File: src/rtl/elevator_car_if.sv
// Command/status bundle between the elevator controller and the car plant.
// The controller side is the master; the car answers as the slave.
interface elevator_car_if;
    logic [1:0] Dir;
    logic       open_req;
    logic [1:0] Floor;
    logic       moving;
    logic       arrived;
    logic       door_busy;
    logic       door_open;
    logic       fault;

    modport master (
        output Dir, open_req,
        input  Floor, moving, arrived, door_busy, door_open, fault
    );

    modport slave (
        input  Dir, open_req,
        output Floor, moving, arrived, door_busy, door_open, fault
    );
endinterface

File: src/rtl/elevator_car.sv
// Car/shaft plant and actuator sequencer for the 4-floor elevator.
// Models travel and door timing in response to controller commands.
module elevator_car #(
    parameter int TRAVEL_CYCLES     = 8,
    parameter int DOOR_TRANS_CYCLES = 2,
    parameter int DOOR_CYCLES       = 6
) (
    input  logic           clk,
    input  logic           rst,
    elevator_car_if.slave  bus
);

    localparam int MAXA = (TRAVEL_CYCLES > DOOR_TRANS_CYCLES) ?
                          TRAVEL_CYCLES : DOOR_TRANS_CYCLES;
    localparam int MAXC = (MAXA > DOOR_CYCLES) ? MAXA : DOOR_CYCLES;
    localparam int CW   = $clog2(MAXC + 1);

    localparam logic [CW-1:0] TRV_LAST = CW'(TRAVEL_CYCLES - 1);
    localparam logic [CW-1:0] TRN_LAST = CW'(DOOR_TRANS_CYCLES - 1);
    localparam logic [CW-1:0] DWL_LAST = CW'(DOOR_CYCLES - 1);

    typedef enum logic [2:0] {
        S_IDLE,
        S_MOVING,
        S_OPENING,
        S_OPEN,
        S_CLOSING
    } state_e;

    state_e        state_q, state_d;
    logic [CW-1:0] cnt_q, cnt_d;
    logic [1:0]    floor_q, floor_d;
    logic          up_q, up_d;
    logic          arrived_q, arrived_d;
    logic          fault_q, fault_d;

    always_ff @(posedge clk) begin
        if (rst) begin
            state_q   <= S_IDLE;
            cnt_q     <= '0;
            floor_q   <= 2'b00;
            up_q      <= 1'b0;
            arrived_q <= 1'b0;
            fault_q   <= 1'b0;
        end else begin
            state_q   <= state_d;
            cnt_q     <= cnt_d;
            floor_q   <= floor_d;
            up_q      <= up_d;
            arrived_q <= arrived_d;
            fault_q   <= fault_d;
        end
    end

    always_comb begin
        state_d   = state_q;
        cnt_d     = cnt_q + 1'b1;
        floor_d   = floor_q;
        up_d      = up_q;
        arrived_d = 1'b0;
        fault_d   = fault_q;
        unique case (state_q)
            S_IDLE: begin
                cnt_d = '0;
                // door request outranks any motion command
                if (bus.open_req) begin
                    state_d = S_OPENING;
                end else if (bus.Dir == 2'b10 && floor_q != 2'b11) begin
                    state_d = S_MOVING;
                    up_d    = 1'b1;
                end else if (bus.Dir == 2'b01 && floor_q != 2'b00) begin
                    state_d = S_MOVING;
                    up_d    = 1'b0;
                end else if (bus.Dir != 2'b00) begin
                    fault_d = 1'b1;
                end
            end
            S_MOVING: begin
                if (cnt_q == TRV_LAST) begin
                    state_d   = S_IDLE;
                    cnt_d     = '0;
                    floor_d   = up_q ? floor_q + 2'd1 : floor_q - 2'd1;
                    arrived_d = 1'b1;
                end
            end
            S_OPENING: begin
                if (cnt_q == TRN_LAST) begin
                    state_d = S_OPEN;
                    cnt_d   = '0;
                end
            end
            S_OPEN: begin
                if (bus.open_req) begin
                    cnt_d = '0;
                end else if (cnt_q == DWL_LAST) begin
                    state_d = S_CLOSING;
                    cnt_d   = '0;
                end
            end
            S_CLOSING: begin
                // a request while closing reverses the door
                if (bus.open_req) begin
                    state_d = S_OPENING;
                    cnt_d   = '0;
                end else if (cnt_q == TRN_LAST) begin
                    state_d = S_IDLE;
                    cnt_d   = '0;
                end
            end
            default: begin
                state_d = S_IDLE;
                cnt_d   = '0;
            end
        endcase
    end

    assign bus.Floor     = floor_q;
    assign bus.arrived   = arrived_q;
    assign bus.fault     = fault_q;
    assign bus.moving    = (state_q == S_MOVING);
    assign bus.door_open = (state_q == S_OPEN);
    assign bus.door_busy = (state_q == S_OPENING) ||
                           (state_q == S_OPEN) ||
                           (state_q == S_CLOSING);

endmodule
File: src/flat_wrapper.sv
// flat-port wrapper written by rule: the top's interface ports become plain ports
module elevator_car_flat 
#(
    parameter int TRAVEL_CYCLES     = 8,
    parameter int DOOR_TRANS_CYCLES = 2,
    parameter int DOOR_CYCLES       = 6
)
  (clk, rst, bus_Dir, bus_open_req, bus_Floor, bus_moving, bus_arrived, bus_door_busy, bus_door_open, bus_fault);
  elevator_car_if bus_i ();
  input  logic clk;
  input  logic rst;
  input wire logic [$bits(bus_i.Dir)-1:0] bus_Dir;
  input wire logic [$bits(bus_i.open_req)-1:0] bus_open_req;
  output wire logic [$bits(bus_i.Floor)-1:0] bus_Floor;
  output wire logic [$bits(bus_i.moving)-1:0] bus_moving;
  output wire logic [$bits(bus_i.arrived)-1:0] bus_arrived;
  output wire logic [$bits(bus_i.door_busy)-1:0] bus_door_busy;
  output wire logic [$bits(bus_i.door_open)-1:0] bus_door_open;
  output wire logic [$bits(bus_i.fault)-1:0] bus_fault;
  assign bus_i.Dir = bus_Dir;
  assign bus_i.open_req = bus_open_req;
  assign bus_Floor = bus_i.Floor;
  assign bus_moving = bus_i.moving;
  assign bus_arrived = bus_i.arrived;
  assign bus_door_busy = bus_i.door_busy;
  assign bus_door_open = bus_i.door_open;
  assign bus_fault = bus_i.fault;
  elevator_car #(.TRAVEL_CYCLES(TRAVEL_CYCLES), .DOOR_TRANS_CYCLES(DOOR_TRANS_CYCLES), .DOOR_CYCLES(DOOR_CYCLES)) u_core (.clk(clk), .rst(rst), .bus(bus_i));
endmodule
File: config.mk
export PLATFORM = asap7
export DESIGN_NAME = elevator_car_flat
export DESIGN_NICKNAME = d
export VERILOG_FILES = /design/src/rtl/elevator_car_if.sv /design/src/rtl/elevator_car.sv /design/src/flat_wrapper.sv
export SDC_FILE = /design/constraint.sdc
export NUM_CORES = 1
export LEC_CHECK = 0
export ABC_AREA = 0
export BUFFER_PORTS_ARGS = -buffer_cell BUFx2_ASAP7_75t_R
export CAP_MARGIN = 20
export CORE_UTILIZATION = 52
export CORNER = TC
export CTS_BUF_LIST = BUFx4_ASAP7_75t_R
export DETAILED_ROUTE_END_ITERATION = 7
export HOLD_SLACK_MARGIN = 2.0
export PLACE_DENSITY = 0.76
export SLEW_MARGIN = 30
export SYNTH_ARGS = -nofsm -noshare
export SYNTH_HDL_FRONTEND = slang
export SYNTH_SLANG_ARGS = --single-unit
export TNS_END_PERCENT = 50
File: constraint.sdc
# times in ps, capacitances in fF
create_clock -name clk -period 290 [get_ports clk]
set_input_delay 29 -clock clk [delete_from_list [all_inputs] [get_ports clk]]
set_output_delay 29 -clock clk [all_outputs]
set_load 5 [all_outputs]
File: asap7_excerpts/config.mk
# From asap7/config.mk (excerpt)
# A value set with ?= is a default, which the design's own settings replace.
export DONT_USE_CELLS          = *x1p*_ASAP7* *xp*_ASAP7*
export DONT_USE_CELLS          += SDF* ICG*
export IO_PLACER_H             ?= M4
export IO_PLACER_V             ?= M5
export MIN_ROUTING_LAYER       ?= M2
export MIN_CLK_ROUTING_LAYER   ?= M4
export MAX_ROUTING_LAYER       ?= M7
File: asap7_excerpts/tech.lef
# From asap7/lef/asap7_tech_1x_201209.lef (excerpt)
LAYER M2
  TYPE ROUTING ;
  DIRECTION HORIZONTAL ;
  WIDTH 0.018 ;
  PITCH 0.045 0.036 ;
END M2
LAYER M3
  TYPE ROUTING ;
  DIRECTION VERTICAL ;
  PITCH 0.036 ;
  WIDTH 0.018 ;
END M3
LAYER M4
  TYPE ROUTING ;
  DIRECTION HORIZONTAL ;
  PITCH 0.048 ;
  WIDTH 0.024 ;
END M4
LAYER M5
  TYPE ROUTING ;
  DIRECTION VERTICAL ;
  PITCH 0.048 ;
  WIDTH 0.024 ;
END M5
LAYER M6
  TYPE ROUTING ;
  DIRECTION HORIZONTAL ;
  PITCH 0.064 ;
  WIDTH 0.032 ;
END M6
LAYER M7
  TYPE ROUTING ;
  DIRECTION VERTICAL ;
  PITCH 0.064 ;
  WIDTH 0.032 ;
  TYPE ROUTING ;
  DIRECTION VERTICAL ;
END M7
# From asap7/lef/asap7sc7p5t_28_R_1x_220121a.lef (excerpt)
SITE asap7sc7p5t
  CLASS CORE ;
  SIZE 0.054 BY 0.270 ;
END asap7sc7p5t
File: asap7_excerpts/setRC.tcl
# From asap7/setRC.tcl (excerpt)
# Resistance in kohm and capacitance in fF, per um of wire. Final timing uses extracted values instead.
set_layer_rc -layer M2 -resistance 4.62311E-02 -capacitance 1.84542E-01
set_layer_rc -layer M3 -resistance 3.63251E-02 -capacitance 1.53955E-01
set_layer_rc -layer M4 -resistance 2.03083E-02 -capacitance 1.89434E-01
set_layer_rc -layer M5 -resistance 1.93005E-02 -capacitance 1.71593E-01
set_layer_rc -layer M6 -resistance 1.18619E-02 -capacitance 1.76146E-01
set_layer_rc -layer M7 -resistance 1.25311E-02 -capacitance 1.47030E-01
set_wire_rc -signal -resistance 3.23151E-02 -capacitance 1.73323E-01
set_wire_rc -clock -resistance 5.13971E-02 -capacitance 1.44549E-01
File: asap7_excerpts/cells.lib
/* Excerpt of the cell library that the flow read, with its values unchanged. Cells: for some kinds
   of gate, the type with the most total area after synthesis of run 1. It also covers part of the
   worst setup path after layout of run 1. Delay tables are given for some arcs of that path, cut to
   the rows and columns near its slews and loads. Further tables are examples, with their first few
   index points only. All files have the units and conditions of the first. Everything else is left
   out. */
/* asap7/lib/NLDM/asap7sc7p5t_AO_RVT_TT_nldm_211120.lib.gz */
library (asap7sc7p5t_AO_RVT_TT_nldm_211120) {
  delay_model : table_lookup;
  capacitive_load_unit (1,ff);
  leakage_power_unit : "1pW";
  time_unit : "1ps";
  voltage_unit : "1V";
  nom_temperature : 25;
  nom_voltage : 0.7;
  operating_conditions (PVT_0P7V_25C) {
    process : 1;
    temperature : 25;
    voltage : 0.7;
  }
  cell (AO21x1_ASAP7_75t_R) {
    area : 0.08748;
    leakage_power () {
      value : 121.333;
    }
    pin (Y) {
      direction : output;
      function : "(A1 * A2) + (B)";
    }
    pin (A1) {
      direction : input;
      capacitance : 0.556025;
      rise_capacitance : 0.556025;
      fall_capacitance : 0.547479;
    }
    pin (A2) {
      direction : input;
      capacitance : 0.57002;
      rise_capacitance : 0.57002;
      fall_capacitance : 0.56961;
    }
    pin (B) {
      direction : input;
      capacitance : 0.570737;
      rise_capacitance : 0.56451;
      fall_capacitance : 0.570737;
    }
  }
}
/* asap7/lib/NLDM/asap7sc7p5t_INVBUF_RVT_TT_nldm_220122.lib.gz */
library (asap7sc7p5t_INVBUF_RVT_TT_nldm_211120) {
  lu_table_template (delay_template_7x7_x1) {
    variable_1 : input_net_transition;
    variable_2 : total_output_net_capacitance;
  }
  cell (BUFx12f_ASAP7_75t_R) {
    area : 0.26244;
    leakage_power () {
      value : 818.545;
    }
    pin (Y) {
      direction : output;
      function : "A";
    }
    pin (A) {
      direction : input;
      capacitance : 2.34288;
      rise_capacitance : 2.34288;
      fall_capacitance : 2.34141;
    }
  }
  cell (BUFx2_ASAP7_75t_R) {
    area : 0.0729;
    pin (Y) {
      direction : output;
      function : "A";
      timing () {
        related_pin : "A";
        timing_sense : positive_unate;
        timing_type : combinational;
        cell_rise (delay_template_7x7_x1) {
          index_1 ("20, 40");
          index_2 ("2.88, 5.76, 11.52");
          values ( \
            "25.515, 31.5351, 43.0399", \
            "31.04, 37.1229, 48.6769" \
          );
        }
      }
    }
    pin (A) {
      direction : input;
      capacitance : 0.534279;
      rise_capacitance : 0.534279;
      fall_capacitance : 0.53423;
    }
  }
  cell (INVx1_ASAP7_75t_R) {
    area : 0.04374;
    leakage_power () {
      value : 51.1588;
    }
    pin (Y) {
      direction : output;
      function : "!A";
      timing () {
        related_pin : "A";
        timing_sense : negative_unate;
        timing_type : combinational;
        cell_rise (delay_template_7x7_x1) {
          index_1 ("20, 40, 80");
          index_2 ("1.44, 2.88");
          values ( \
            "15.2686, 21.1646", \
            "20.6986, 28.2361", \
            "28.1233, 38.7407" \
          );
        }
        cell_fall (delay_template_7x7_x1) {
          index_1 ("40, 80");
          index_2 ("0.72, 1.44, 2.88");
          values ( \
            "13.269, 17.8226, 24.5832", \
            "17.3575, 23.7179, 33.1966" \
          );
        }
      }
    }
    pin (A) {
      direction : input;
      capacitance : 0.619928;
      rise_capacitance : 0.619928;
      fall_capacitance : 0.619647;
    }
  }
}
/* asap7/lib/NLDM/asap7sc7p5t_OA_RVT_TT_nldm_211120.lib.gz */
library (asap7sc7p5t_OA_RVT_TT_nldm_211120) {
  power_lut_template (power_template_7x7_x1) {
    variable_1 : input_transition_time;
    variable_2 : total_output_net_capacitance;
  }
  cell (OA21x2_ASAP7_75t_R) {
    area : 0.10206;
    leakage_power () {
      value : 177.822;
    }
    pin (Y) {
      direction : output;
      function : "(A1 * B) + (A2 * B)";
      internal_power () {
        related_pin : "B";
        when : "(!A1 * A2)";
        rise_power (power_template_7x7_x1) {
          index_1 ("5, 10");
          index_2 ("1.44, 2.88");
          values ( \
            "0.171632, 0.179926", \
            "0.167973, 0.176017" \
          );
        }
      }
    }
    pin (A1) {
      direction : input;
      capacitance : 0.554684;
      rise_capacitance : 0.547145;
      fall_capacitance : 0.554684;
    }
    pin (A2) {
      direction : input;
      capacitance : 0.584891;
      rise_capacitance : 0.583924;
      fall_capacitance : 0.584891;
    }
    pin (B) {
      direction : input;
      capacitance : 0.572654;
      rise_capacitance : 0.572654;
      fall_capacitance : 0.565111;
    }
  }
}
/* asap7/lib/NLDM/asap7sc7p5t_SEQ_RVT_TT_nldm_220123.lib */
library (asap7sc7p5t_SEQ_RVT_TT_nldm_220123) {
  lu_table_template (delay_template_7x7) {
    variable_1 : input_net_transition;
    variable_2 : total_output_net_capacitance;
  }
  power_lut_template (passive_power_template_7x1) {
    variable_1 : input_transition_time;
  }
  cell (DFFHQNx1_ASAP7_75t_R) {
    area : 0.2916;
    leakage_power () {
      value : 229.737;
    }
    pin (QN) {
      direction : output;
      function : "IQN";
      timing () {
        related_pin : "CLK";
        timing_sense : non_unate;
        timing_type : rising_edge;
        cell_rise (delay_template_7x7) {
          index_1 ("10, 20");
          index_2 ("2.88, 5.76, 11.52");
          values ( \
            "61.4278, 74.7336, 98.3684", \
            "64.6866, 77.9935, 101.628" \
          );
        }
      }
    }
    pin (CLK) {
      direction : input;
      capacitance : 0.474736;
      rise_capacitance : 0.474467;
      fall_capacitance : 0.474736;
      internal_power () {
        when : "(!D * !QN)";
        fall_power (passive_power_template_7x1) {
          index_1 ("5, 10, 20");
          values ( \
            "0.573837, 0.570405, 0.564506" \
          );
        }
      }
    }
    pin (D) {
      direction : input;
      capacitance : 0.558822;
      rise_capacitance : 0.558822;
      fall_capacitance : 0.555706;
    }
    ff (IQN,IQNN) {
      clocked_on : "CLK";
      next_state : "!D";
    }
  }
}
/* asap7/lib/NLDM/asap7sc7p5t_SIMPLE_RVT_TT_nldm_211120.lib.gz */
library (asap7sc7p5t_SIMPLE_RVT_TT_nldm_211120) {
  lu_table_template (delay_template_7x7_x1) {
    variable_1 : input_net_transition;
    variable_2 : total_output_net_capacitance;
  }
  cell (OR3x1_ASAP7_75t_R) {
    area : 0.08748;
    pin (Y) {
      direction : output;
      function : "(A) + (B) + (C)";
      timing () {
        related_pin : "C";
        timing_sense : positive_unate;
        timing_type : combinational;
        cell_fall (delay_template_7x7_x1) {
          index_1 ("20, 40");
          index_2 ("1.44, 2.88, 5.76, 11.52");
          values ( \
            "34.7543, 40.6799, 50.9759, 70.111", \
            "38.4776, 44.4442, 54.7112, 73.8859" \
          );
        }
      }
    }
    pin (A) {
      direction : input;
      capacitance : 0.591509;
      rise_capacitance : 0.591509;
      fall_capacitance : 0.589412;
    }
    pin (B) {
      direction : input;
      capacitance : 0.553062;
      rise_capacitance : 0.541743;
      fall_capacitance : 0.553062;
    }
    pin (C) {
      direction : input;
      capacitance : 0.553348;
      rise_capacitance : 0.540973;
      fall_capacitance : 0.553348;
    }
  }
}
# The excerpt's cells in the synthesized netlist of run 1
[synth_cells_by_type] cell_type="DFFHQNx1" n=12 total_area_um2=3.499
[synth_cells_by_type] cell_type="OA21x2" n=7 total_area_um2=0.714
[synth_cells_by_type] cell_type="AO21x1" n=6 total_area_um2=0.525
[synth_cells_by_type] cell_type="BUFx12f" n=2 total_area_um2=0.525
[synth_cells_by_type] cell_type="INVx1" n=12 total_area_um2=0.525
[synth_cells_by_type] cell_type="OR3x1" n=3 total_area_um2=0.262
[synth_cells_by_type] cell_type="other types (19)" n=49 total_area_um2=5.220
[synth_cells_by_type] cell_type="total" n=91 total_area_um2=11.270

# Cell delays on the worst setup path of the routed design of run 1
# Loads are pin plus wire capacitance. Wire resistance can move a delay away from a plain table lookup.
[layout_path_start] path_type="register to output" launch_clk_at_ps=48.7
[layout_arcs] cell_type="DFFHQNx1" arc="CLK to QN" edge_in_out="rise to rise" wire_delay_in_ps=0.0 input_transition_ps=18.0 fanout=9 load_fF=7.52 arc_delay_ps=84.4
[layout_arcs] cell_type="INVx1" arc="A to Y" edge_in_out="rise to fall" wire_delay_in_ps=0.5 input_transition_ps=78.0 fanout=3 load_fF=1.90 arc_delay_ps=26.4
[layout_arcs] cell_type="OR3x1" arc="C to Y" edge_in_out="fall to fall" wire_delay_in_ps=0.1 input_transition_ps=30.9 fanout=3 load_fF=3.03 arc_delay_ps=43.2
[layout_arcs] cell_type="INVx1" arc="A to Y" edge_in_out="fall to rise" wire_delay_in_ps=0.1 input_transition_ps=28.7 fanout=2 load_fF=1.44 arc_delay_ps=17.6
[layout_arcs] cell_type="BUFx2" arc="A to Y" edge_in_out="rise to rise" wire_delay_in_ps=0.2 input_transition_ps=20.3 fanout=1 load_fF=5.15 arc_delay_ps=30.1
[layout_path_end] arrival_ps=251.7 required_time_ps=261.0 path_slack_ps=9.3

==> qor.csv, run 1 <==
metric;value;unit
share of layout cells above drive strength 1;0.4245;
area leader, netlist;DFFHQNx1;
Switching Fraction;0.4034;
crit-path max FO;9;
maximum vdd drop;4.414;mV
R2R Path Start;u_core.state_q[2]$_SDFFE_PP0P_;
P_int;139.9;uW
Reg2Reg Setup Slack;21;ps
synthesis-to-layout area growth;14.88;%
via count;848;
Clk network pwr share;0.156;
Syn Std Cell Area;11.27;um2
Crit. End Element;primary output;
Initial Utilization;0.5684;
Async S/R FF share, synth;0;
Static Leak;11.65;nW
CTS tree;built;
Cell Area, Placed;12.51;um2
row count;16;
Die Y-Extent;6.655;um
post-synth top area share;0.3105;
worst min path class;input pin to register;
global-route wire length before repair;323;um
status;finished clean;
Slew headroom;0.7563;
max cap viols;0;
Post-synth top cells;12 x DFFHQNx1, 12 x INVx1, 7 x OA21x2, 6 x AO21x1, 6 x OA211x2;
critical path arrival;252;ps
nets;112;
CTS clk-pin slew, worst paths;18;ps
Worst setup SP type;register;
post-layout minimum cycle time;280.7;ps
final WL;185;um
worst slew pin tran;77.97;ps
DIE AREA;44.29;um2
Clock Latency Late Sink;49;ps
Worst Setup SP;u_core.state_q[2]$_SDFFE_PP0P_;
Power Dens Cells;18110;mW/mm2
Sum Neg Setup Slack;0;ps
antenna fix cells;0;
H-tree Lvls;1;
I/O pin cnt;12;
GRT overflow;0;
GRT Util Overall;0.05718;
Comb power frac;0.511;
period utilization;0.9678;
register area;3.499;um2
fin area;12.95;um2
IO buf count;11;
Finish-stage setup viols;0;
CTS Buffer Depth;2;
Final Hold Fails;0;
vias in the first global route;828;
worst setup path class;register to primary output;
post-route ant nets;0;
data required time of the worst path;261;ps
Psw;94.57;uW
Yosys cell types;25;
Synth area leaders;DFFHQNx1 31%, OA21x2 6.3%, OA211x2 6.2%;
hold path start;rst;
syn_area_per_cell;0.1238;um2
#FFs+latches synth;12;
Pre-antenna DRT Iters;2;
clock sink count;12;
Fmax achieved;3.563;GHz
cell count after synthesis;91;
synthesized net count;96;
largest net degree at the start of global routing;10;
CTS resizes;0;
sequential power share;0.332;
Placement Setup Slack;19.52;ps
Final Skew;2.145;ps
Filler cells;120;
Max Slew Vio Count;0;
total of warnings raised by yosys;1;
Vias/cell;6.145;
RePlAce Congestion;0.5145;
part of the Yosys area used for sequential elements;0.3105;
core box area;19.83;um2
Tot Pwr;234.4;uW
clock tree root driver cell;BUFx4;
Die X;6.655;um
Initial DRC Count;6;
multi-input gate area in the final layout;6.313;um2
DR WL/cell;1.341;um
total CTS buffers;3;
hpwl dp;144.1;um
DRC violation count after routing;0;
setup ws final;9.328;ps
RSZ-0062 raised after global routing;no;
ys flop type;DFFHQNx1;
==> layer usage <==
metal	GRT usage	part of all wire	wire length [um]	up-vias
M3	0.1211	0.51	94	49
M1	-	-	-	344
M2	0.1140	0.35	64	443
M4	0.01845	0.081	15	12
M7	0	0	0	-
M5	0.02485	0.054	10	0
M6	0	0	0	0
==> power groups by stage <==
stage               clock network, mW  registers (mW)  logic [mW]
floorplan                           0          0.0758       0.119
global placement                    0          0.0794       0.118
detailed placement                  0          0.0796       0.119
CTS                            0.0371          0.0777       0.120
global route                   0.0385          0.0787       0.125
finish                         0.0366          0.0779       0.120
==> critical path, cell delays in order (launching register included) <==
cell,delay [ps]
DFFHQNx1,84
INVx1,26
OR3x1,43
INVx1,18
BUFx2,30
==> flip-flops by register name (all words and copies together), names as in the netlist <==
| signal | cells |
|---|---|
| u_core.state_q | 3 |
| u_core.bus.fault | 1 |
| u_core.bus.Floor | 2 |
| u_core.up_q | 1 |
| u_core.cnt_q | 4 |
| u_core.bus.arrived | 1 |
==> repair_timing <==
item,CTS,global route
setup buffers,0,0
hold buffers,1,0
hold endpoints to repair,1,0
==> cell usage in the layout, fill, tap and decap left out, types with 3 or more instances in the layout <==
cell / instances
INVx1: 12
BUFx2: 12
DFFHQNx1: 12
OA21x2: 7
AO21x1: 6
OA211x2: 6
NAND2x1: 5
AND3x1: 5
INVx2: 4
OAI21x1: 4
AOI21x1: 4
OR3x1: 3
NOR2x1: 3
AND2x2: 3
AND4x1: 3
BUFx4: 3
==> path summary, 6_finish.rpt <==
check / depth (start not counted) / end
max: 4 / bus_door_open
min: 3 / u_core.state_q[0]$_SDFFE_PP0P_
max reg2reg: 6 / u_core.state_q[0]$_SDFFE_PP0P_
min reg2reg: 2 / u_core.bus.fault$_SDFFE_PP0P_
==> stage by stage <==
step,hold WS [ps],util,instances
5_1_grt,7.818,0.6529,138
6_report,6.707,0.6529,138
3_3_place_gp,44.41,0.6309,133
3_5_place_dp,45.45,0.6309,133
4_1_cts,6.933,0.6529,138
2_1_floorplan,23.71,-,91
==> final cells by class <==
type	count	share of cell area
well taps	32	0.07207
clock inverters	1	0.004505
repair buffers	14	0.08108
clock buffers	3	0.02365
flip-flops and latches	12	0.2703
multi-input cells	60	0.4876
inverters	16	0.06081
==> cell families after synthesis <==
family / after synthesis / share of synthesized area
simple gates: 27 / 0.2212
xor+xnor: 3 / 0.04269
flops: 12 / 0.3105
buf+inv: 19 / 0.1294
compound gates: 30 / 0.2962
Note: power is estimated with default switching activity, not from simulation.
==> run 2, diff against run 1 <==
--- a/config.mk
+++ b/config.mk
@@ -8,12 +8,12 @@
 export ABC_AREA = 0
 export BUFFER_PORTS_ARGS = -buffer_cell BUFx2_ASAP7_75t_R
 export CAP_MARGIN = 20
-export CORE_UTILIZATION = 52
+export CORE_UTILIZATION = 40
 export CORNER = TC
 export CTS_BUF_LIST = BUFx4_ASAP7_75t_R
 export DETAILED_ROUTE_END_ITERATION = 7
 export HOLD_SLACK_MARGIN = 2.0
-export PLACE_DENSITY = 0.76
+export PLACE_DENSITY = 0.62
 export SLEW_MARGIN = 30
 export SYNTH_ARGS = -nofsm -noshare
 export SYNTH_HDL_FRONTEND = slang
==> constraint.sdc (replaced) <==
# times in ps, capacitances in fF
create_clock -name clk -period 295 [get_ports clk]
set_input_delay 29.5 -clock clk [delete_from_list [all_inputs] [get_ports clk]]
set_output_delay 29.5 -clock clk [all_outputs]
set_load 5 [all_outputs]
==> qor.csv, run 2 (synthesized netlist as in run 1, its figures left out) <==
metric;value;unit;change
nets;110;;was 112
Die Y-Extent;7.308;um;was 6.655 um
max cap viols;0;;unchanged
Final Skew;2.229;ps;was 2.145 ps
Reg2Reg Setup Slack;22;ps;was 21 ps
hpwl dp;147.8;um;was 144.1 um
DRC violation count after routing;0;;unchanged
Max Slew Vio Count;0;;unchanged
Psw;92.12;uW;was 94.57 uW
final WL;186;um;was 185 um
Crit. End Element;primary output;;unchanged
CTS tree;built;;unchanged
Worst Setup SP;u_core.state_q[2]$_SDFFE_PP0P_;;unchanged
Initial Utilization;0.4194;;was 0.5684
IO buf count;11;;unchanged
global-route wire length before repair;330;um;was 323 um
critical path arrival;250;ps;was 252 ps
clock tree root driver cell;BUFx4;;unchanged
r2r endpoint;u_core.state_q[0]$_SDFFE_PP0P_;;unchanged
H-tree Lvls;1;;unchanged
period utilization;0.9468;;
Slew headroom;0.7604;;was 0.7563
antenna fix cells;0;;unchanged
vias in the first global route;841;;was 828
R2R Path Start;u_core.state_q[1]$_SDFFE_PP0P_;;was u_core.state_q[2]$_SDFFE_PP0P_
largest net degree at the start of global routing;10;;unchanged
max reg flops;4;;unchanged
clock sink count;12;;unchanged
RSZ-0062 raised after global routing;no;;unchanged
Die X;7.308;um;was 6.655 um
post-CTS setup buffer count;0;;unchanged
Final Hold Fails;0;;unchanged
via count;793;;was 848
GRT overflow;0;;unchanged
Vias/cell;5.585;;was 6.145
sequential power share;0.350;;was 0.332
Comb power frac;0.485;;was 0.511
total CTS buffers;3;;unchanged
GRT Util Overall;0.05055;;was 0.05718
status;finished clean;;unchanged
cts hold-fix bufs;1;;unchanged
Switching Fraction;0.4081;;was 0.4034
row count;19;;was 16
Worst Reg2Reg Path Length in Cells;6;;unchanged
synthesis-to-layout area growth;14.88;%;unchanged
crit-path max FO;9;;unchanged
DR WL/cell;1.310;um;was 1.341 um
Pre-antenna DRT Iters;3;;was 2
Biggest register;u_core.cnt_q;;unchanged
share of layout cells above drive strength 1;0.4135;;was 0.4245
CTS Buffer Depth;2;;unchanged
core box area;26.87;um2;was 19.83 um2
maximum vdd drop;5.676;mV;was 4.414 mV
Static Leak;11.36;nW;was 11.65 nW
worst slew pin tran;76.66;ps;was 77.97 ps
CP endpoint;bus_door_open;;unchanged
Worst setup SP type;register;;unchanged
data required time of the worst path;266;ps;was 261 ps
Power Dens Cells;17430;mW/mm2;was 18110 mW/mm2
post-layout minimum cycle time;279.3;ps;
P_int;133.6;uW;was 139.9 uW
Sum Neg Setup Slack;0;ps;unchanged
worst setup path class;register to primary output;;unchanged
commonest cells after routing, fill and taps aside;12 x INVx1, 12 x BUFx2, 12 x DFFHQNx1;;unchanged
I/O pin cnt;12;;unchanged
Clk network pwr share;0.165;;was 0.156
RePlAce Congestion;0.4622;;was 0.5145
Fmax achieved;3.580;GHz;
Clock Latency Late Sink;49;ps;about the same
Initial DRC Count;6;;unchanged
Tot Pwr;225.7;uW;was 234.4 uW
post-route ant nets;0;;unchanged
Finish-stage setup viols;0;;unchanged
CTS resizes;0;;unchanged
DIE AREA;53.41;um2;was 44.29 um2
CTS clk-pin slew, worst paths;18;ps;about the same
worst min path class;input pin to register;;unchanged
## run 2: per-layer routing
layer / up-vias / global-route usage / wire length [um]
M4: 15 / 0.01787 / 9
M2: 409 / 0.1041 / 76
M5: 0 / 0.02824 / 12
M7: - / 0 / 0
M6: 0 / 0 / 0
M3: 29 / 0.09803 / 88
M1: 340 / - / -
## run 2: worst min-delay path by stage
stage,startpoint,end,slack [ps],depth (start not counted)
after floorplan,rst,u_core.state_q[0]$_SDFFE_PP0P_,24,1
after global placement,rst,u_core.state_q[0]$_SDFFE_PP0P_,46,2
after detailed placement,rst,u_core.state_q[0]$_SDFFE_PP0P_,48,2
after CTS,rst,u_core.state_q[0]$_SDFFE_PP0P_,8,3
after global routing,rst,u_core.state_q[0]$_SDFFE_PP0P_,7,3
final,rst,u_core.state_q[0]$_SDFFE_PP0P_,8,3
## run 2: layout make-up
class                   count  area [um2]
fillers                   156       13.92
repair buffers             12      0.8748
flip-flops and latches     12       3.499
clock inverters             1     0.05832
clock buffers               3      0.3062
multi-input cells          60       6.313
well taps                  38       1.108
inverters                  16      0.7873
## run 2: worst max-delay path, stage by stage (launching register included)
cell      delay [ps]
DFFHQNx1          83
INVx1             26
OR3x1             43
INVx1             17
BUFx2             30
## run 2: power by group through the flow
stage                     combinational [mW]  clock, mW  sequential (mW)
final                                  0.109     0.0372           0.0790
after global routing                   0.115     0.0399           0.0802
after CTS                              0.110     0.0380           0.0791
after detailed placement               0.110          0           0.0810
after global placement                 0.109          0           0.0808
after floorplan                        0.117          0           0.0745
## run 2: metrics by stage
stage / cells / area [um2] / utilization / hold WS (ps) / worst slack [ps]
finish: 142 / 12.95 / 0.4818 / 7.751 / 15.70
global route: 142 / 12.95 / 0.4818 / 7.210 / 4.742
CTS: 142 / 12.95 / 0.4818 / 7.915 / 14.97
detailed placement: 137 / 12.51 / 0.4655 / 47.73 / 18.25
global placement: 137 / 12.51 / 0.4655 / 46.09 / 23.50
floorplan: 91 / 11.27 / - / 24.21 / 31.18
==> run 3, diff against run 2 <==
==> constraint.sdc (replaced) <==
# times in ps, capacitances in fF
create_clock -name clk -period 290 [get_ports clk]
set_input_delay 29 -clock clk [delete_from_list [all_inputs] [get_ports clk]]
set_output_delay 29 -clock clk [all_outputs]
set_load 5 [all_outputs]
==> qor.csv, run 3 (synthesized netlist as in run 1, its figures left out) <==
metric;value;unit;change
GRT Util Overall;0.05127;;was 0.05055
antenna fix cells;0;;unchanged
Clock Latency Late Sink;48;ps;was 49 ps
RePlAce Congestion;0.4767;;was 0.4622
post-route ant nets;0;;unchanged
Filler cells;153;;was 156
post-layout minimum cycle time;280.0;ps;
worst slew pin tran;77.36;ps;was 76.66 ps
max cap viols;0;;unchanged
maximum vdd drop;5.915;mV;was 5.676 mV
row count;19;;unchanged
Pre-antenna DRT Iters;2;;was 3
Finish-stage setup viols;0;;unchanged
Initial DRC Count;20;;was 6
Fmax achieved;3.571;GHz;
cell family with most CP delay;flip-flops;;unchanged
CTS Buffer Depth;2;;unchanged
DIE AREA;53.41;um2;unchanged
Static Leak;11.81;nW;was 11.36 nW
Die X;7.308;um;unchanged
RSZ-0062 raised after global routing;no;;unchanged
Initial Utilization;0.4194;;unchanged
I/O pin cnt;12;;unchanged
clock tree root driver cell;BUFx4;;unchanged
data required time of the worst path;261;ps;was 266 ps
Crit. End Element;primary output;;unchanged
largest net degree at the start of global routing;10;;unchanged
max reg flops;4;;unchanged
core box area;26.87;um2;unchanged
share of layout cells above drive strength 1;0.4299;;was 0.4135
CTS tree;built;;unchanged
IO buf count;11;;unchanged
commonest cells after routing, fill and taps aside;12 x INVx1, 12 x BUFx2, 12 x DFFHQNx1;;unchanged
hpwl dp;153.5;um;was 147.8 um
final WL;197;um;was 186 um
CP max-delay cell;DFFHQNx1;;unchanged
critical path arrival;251;ps;was 250 ps
cell mode on critical path;INVx1;;unchanged
via count;836;;was 793
Max Slew Vio Count;0;;unchanged
GRT overflow;0;;unchanged
Sum Neg Setup Slack;0;ps;unchanged
global-route wire length before repair;342;um;was 330 um
Final Skew;1.621;ps;was 2.229 ps
Die Y-Extent;7.308;um;unchanged
Final Hold Fails;0;;unchanged
nets;113;;was 110
worst min path class;input pin to register;;unchanged
clock sink count;12;;unchanged
CTS clk-pin slew, worst paths;17;ps;was 18 ps
Slew headroom;0.7583;;was 0.7604
Power Dens Cells;17930;mW/mm2;was 17430 mW/mm2
Worst setup SP type;register;;unchanged
peak per-stage delay on the critical path;83;ps;about the same
Biggest register;u_core.cnt_q;;unchanged
status;finished clean;;unchanged
DRC violation count after routing;0;;unchanged
worst path cell trace;INVx1 > OR3x1 > INVx1 > BUFx2;;unchanged
CTS resizes;0;;unchanged
period utilization;0.9657;;
total CTS buffers;3;;unchanged
H-tree Lvls;1;;unchanged
vias in the first global route;836;;was 841
Tot Pwr;236.8;uW;was 225.7 uW
Vias/cell;5.766;;was 5.585
crit-path max FO;9;;unchanged
CP bufs+invs;3;;unchanged
synthesis-to-layout area growth;17.21;%;was 14.88%
DR WL/cell;1.359;um;was 1.310 um
worst setup path class;register to primary output;;unchanged
[run 3: cell types whose count changed in the layout (fill, tap and decap cells not counted), sizes merged]
cell | before | now
BUF | 15 | 18
[run 3: area by class of cell]
type,count,area (um2),share of cell area
flip-flops and latches,12,3.499,0.2649
multi-input cells,60,6.313,0.4779
clock inverters,1,0.05832,0.004415
inverters,16,0.7873,0.05960
clock buffers,3,0.3062,0.02318
repair buffers,15,1.137,0.08609
well taps,38,1.108,0.08389
[run 3: power by group]
group	switching, mW	total (mW)	internal, mW
Clock	0.0168	0.0363	0.0195
Sequential	0.0149	0.0795	0.0646
Combinational	0.0626	0.121	0.0584
[run 3: worst reg2reg max path: cells and delay by family (launching register included)]
family / cells / stage delay [ps]
AO/OA/AOI/OAI: 2 / 25
flip-flops: 1 / 81
buffers and inverters: 1 / 30
AND/OR/NAND/NOR: 3 / 125
[run 3: path summary, 6_finish.rpt]
check / depth (start not counted) / to / start / slack (ps)
worst min register to register: 2 / u_core.bus.fault$_SDFFE_PP0P_ / u_core.bus.fault$_SDFFE_PP0P_ / 69
worst max-delay path: 4 / bus_door_open / u_core.state_q[2]$_SDFFE_PP0P_ / 10
worst max register to register: 6 / u_core.state_q[0]$_SDFFE_PP0P_ / u_core.state_q[2]$_SDFFE_PP0P_ / 19
worst min-delay path: 3 / u_core.state_q[0]$_SDFFE_PP0P_ / rst / 8
[run 3: per-stage QoR]
step	cells	utilization	cell area (um2)	hold slack, ps	worst slack, ps
final	145	0.4916	13.21	7.650	9.962
after global routing	145	0.4916	13.21	8.969	2.442
after CTS	145	0.4916	13.21	7.293	11.43
after detailed placement	140	0.4753	12.77	46.15	17.56
after global placement	140	0.4753	12.77	45.87	20.46
after floorplan	91	-	11.27	23.71	26.18
[run 3: timing repair]
action	4_1_cts	5_1_grt
setup buffers	0	0
endpoints found under the hold margin	1	0
hold buffers	1	0
[run 3: layer usage]
metal,global-route usage,vias to the layer above,wire length (um)
M7,0,-,0
M6,0,0,0
M5,0.01329,0,8
M4,0.02681,10,17
M3,0.1091,49,100
M2,0.1000,431,70
M1,-,346,-
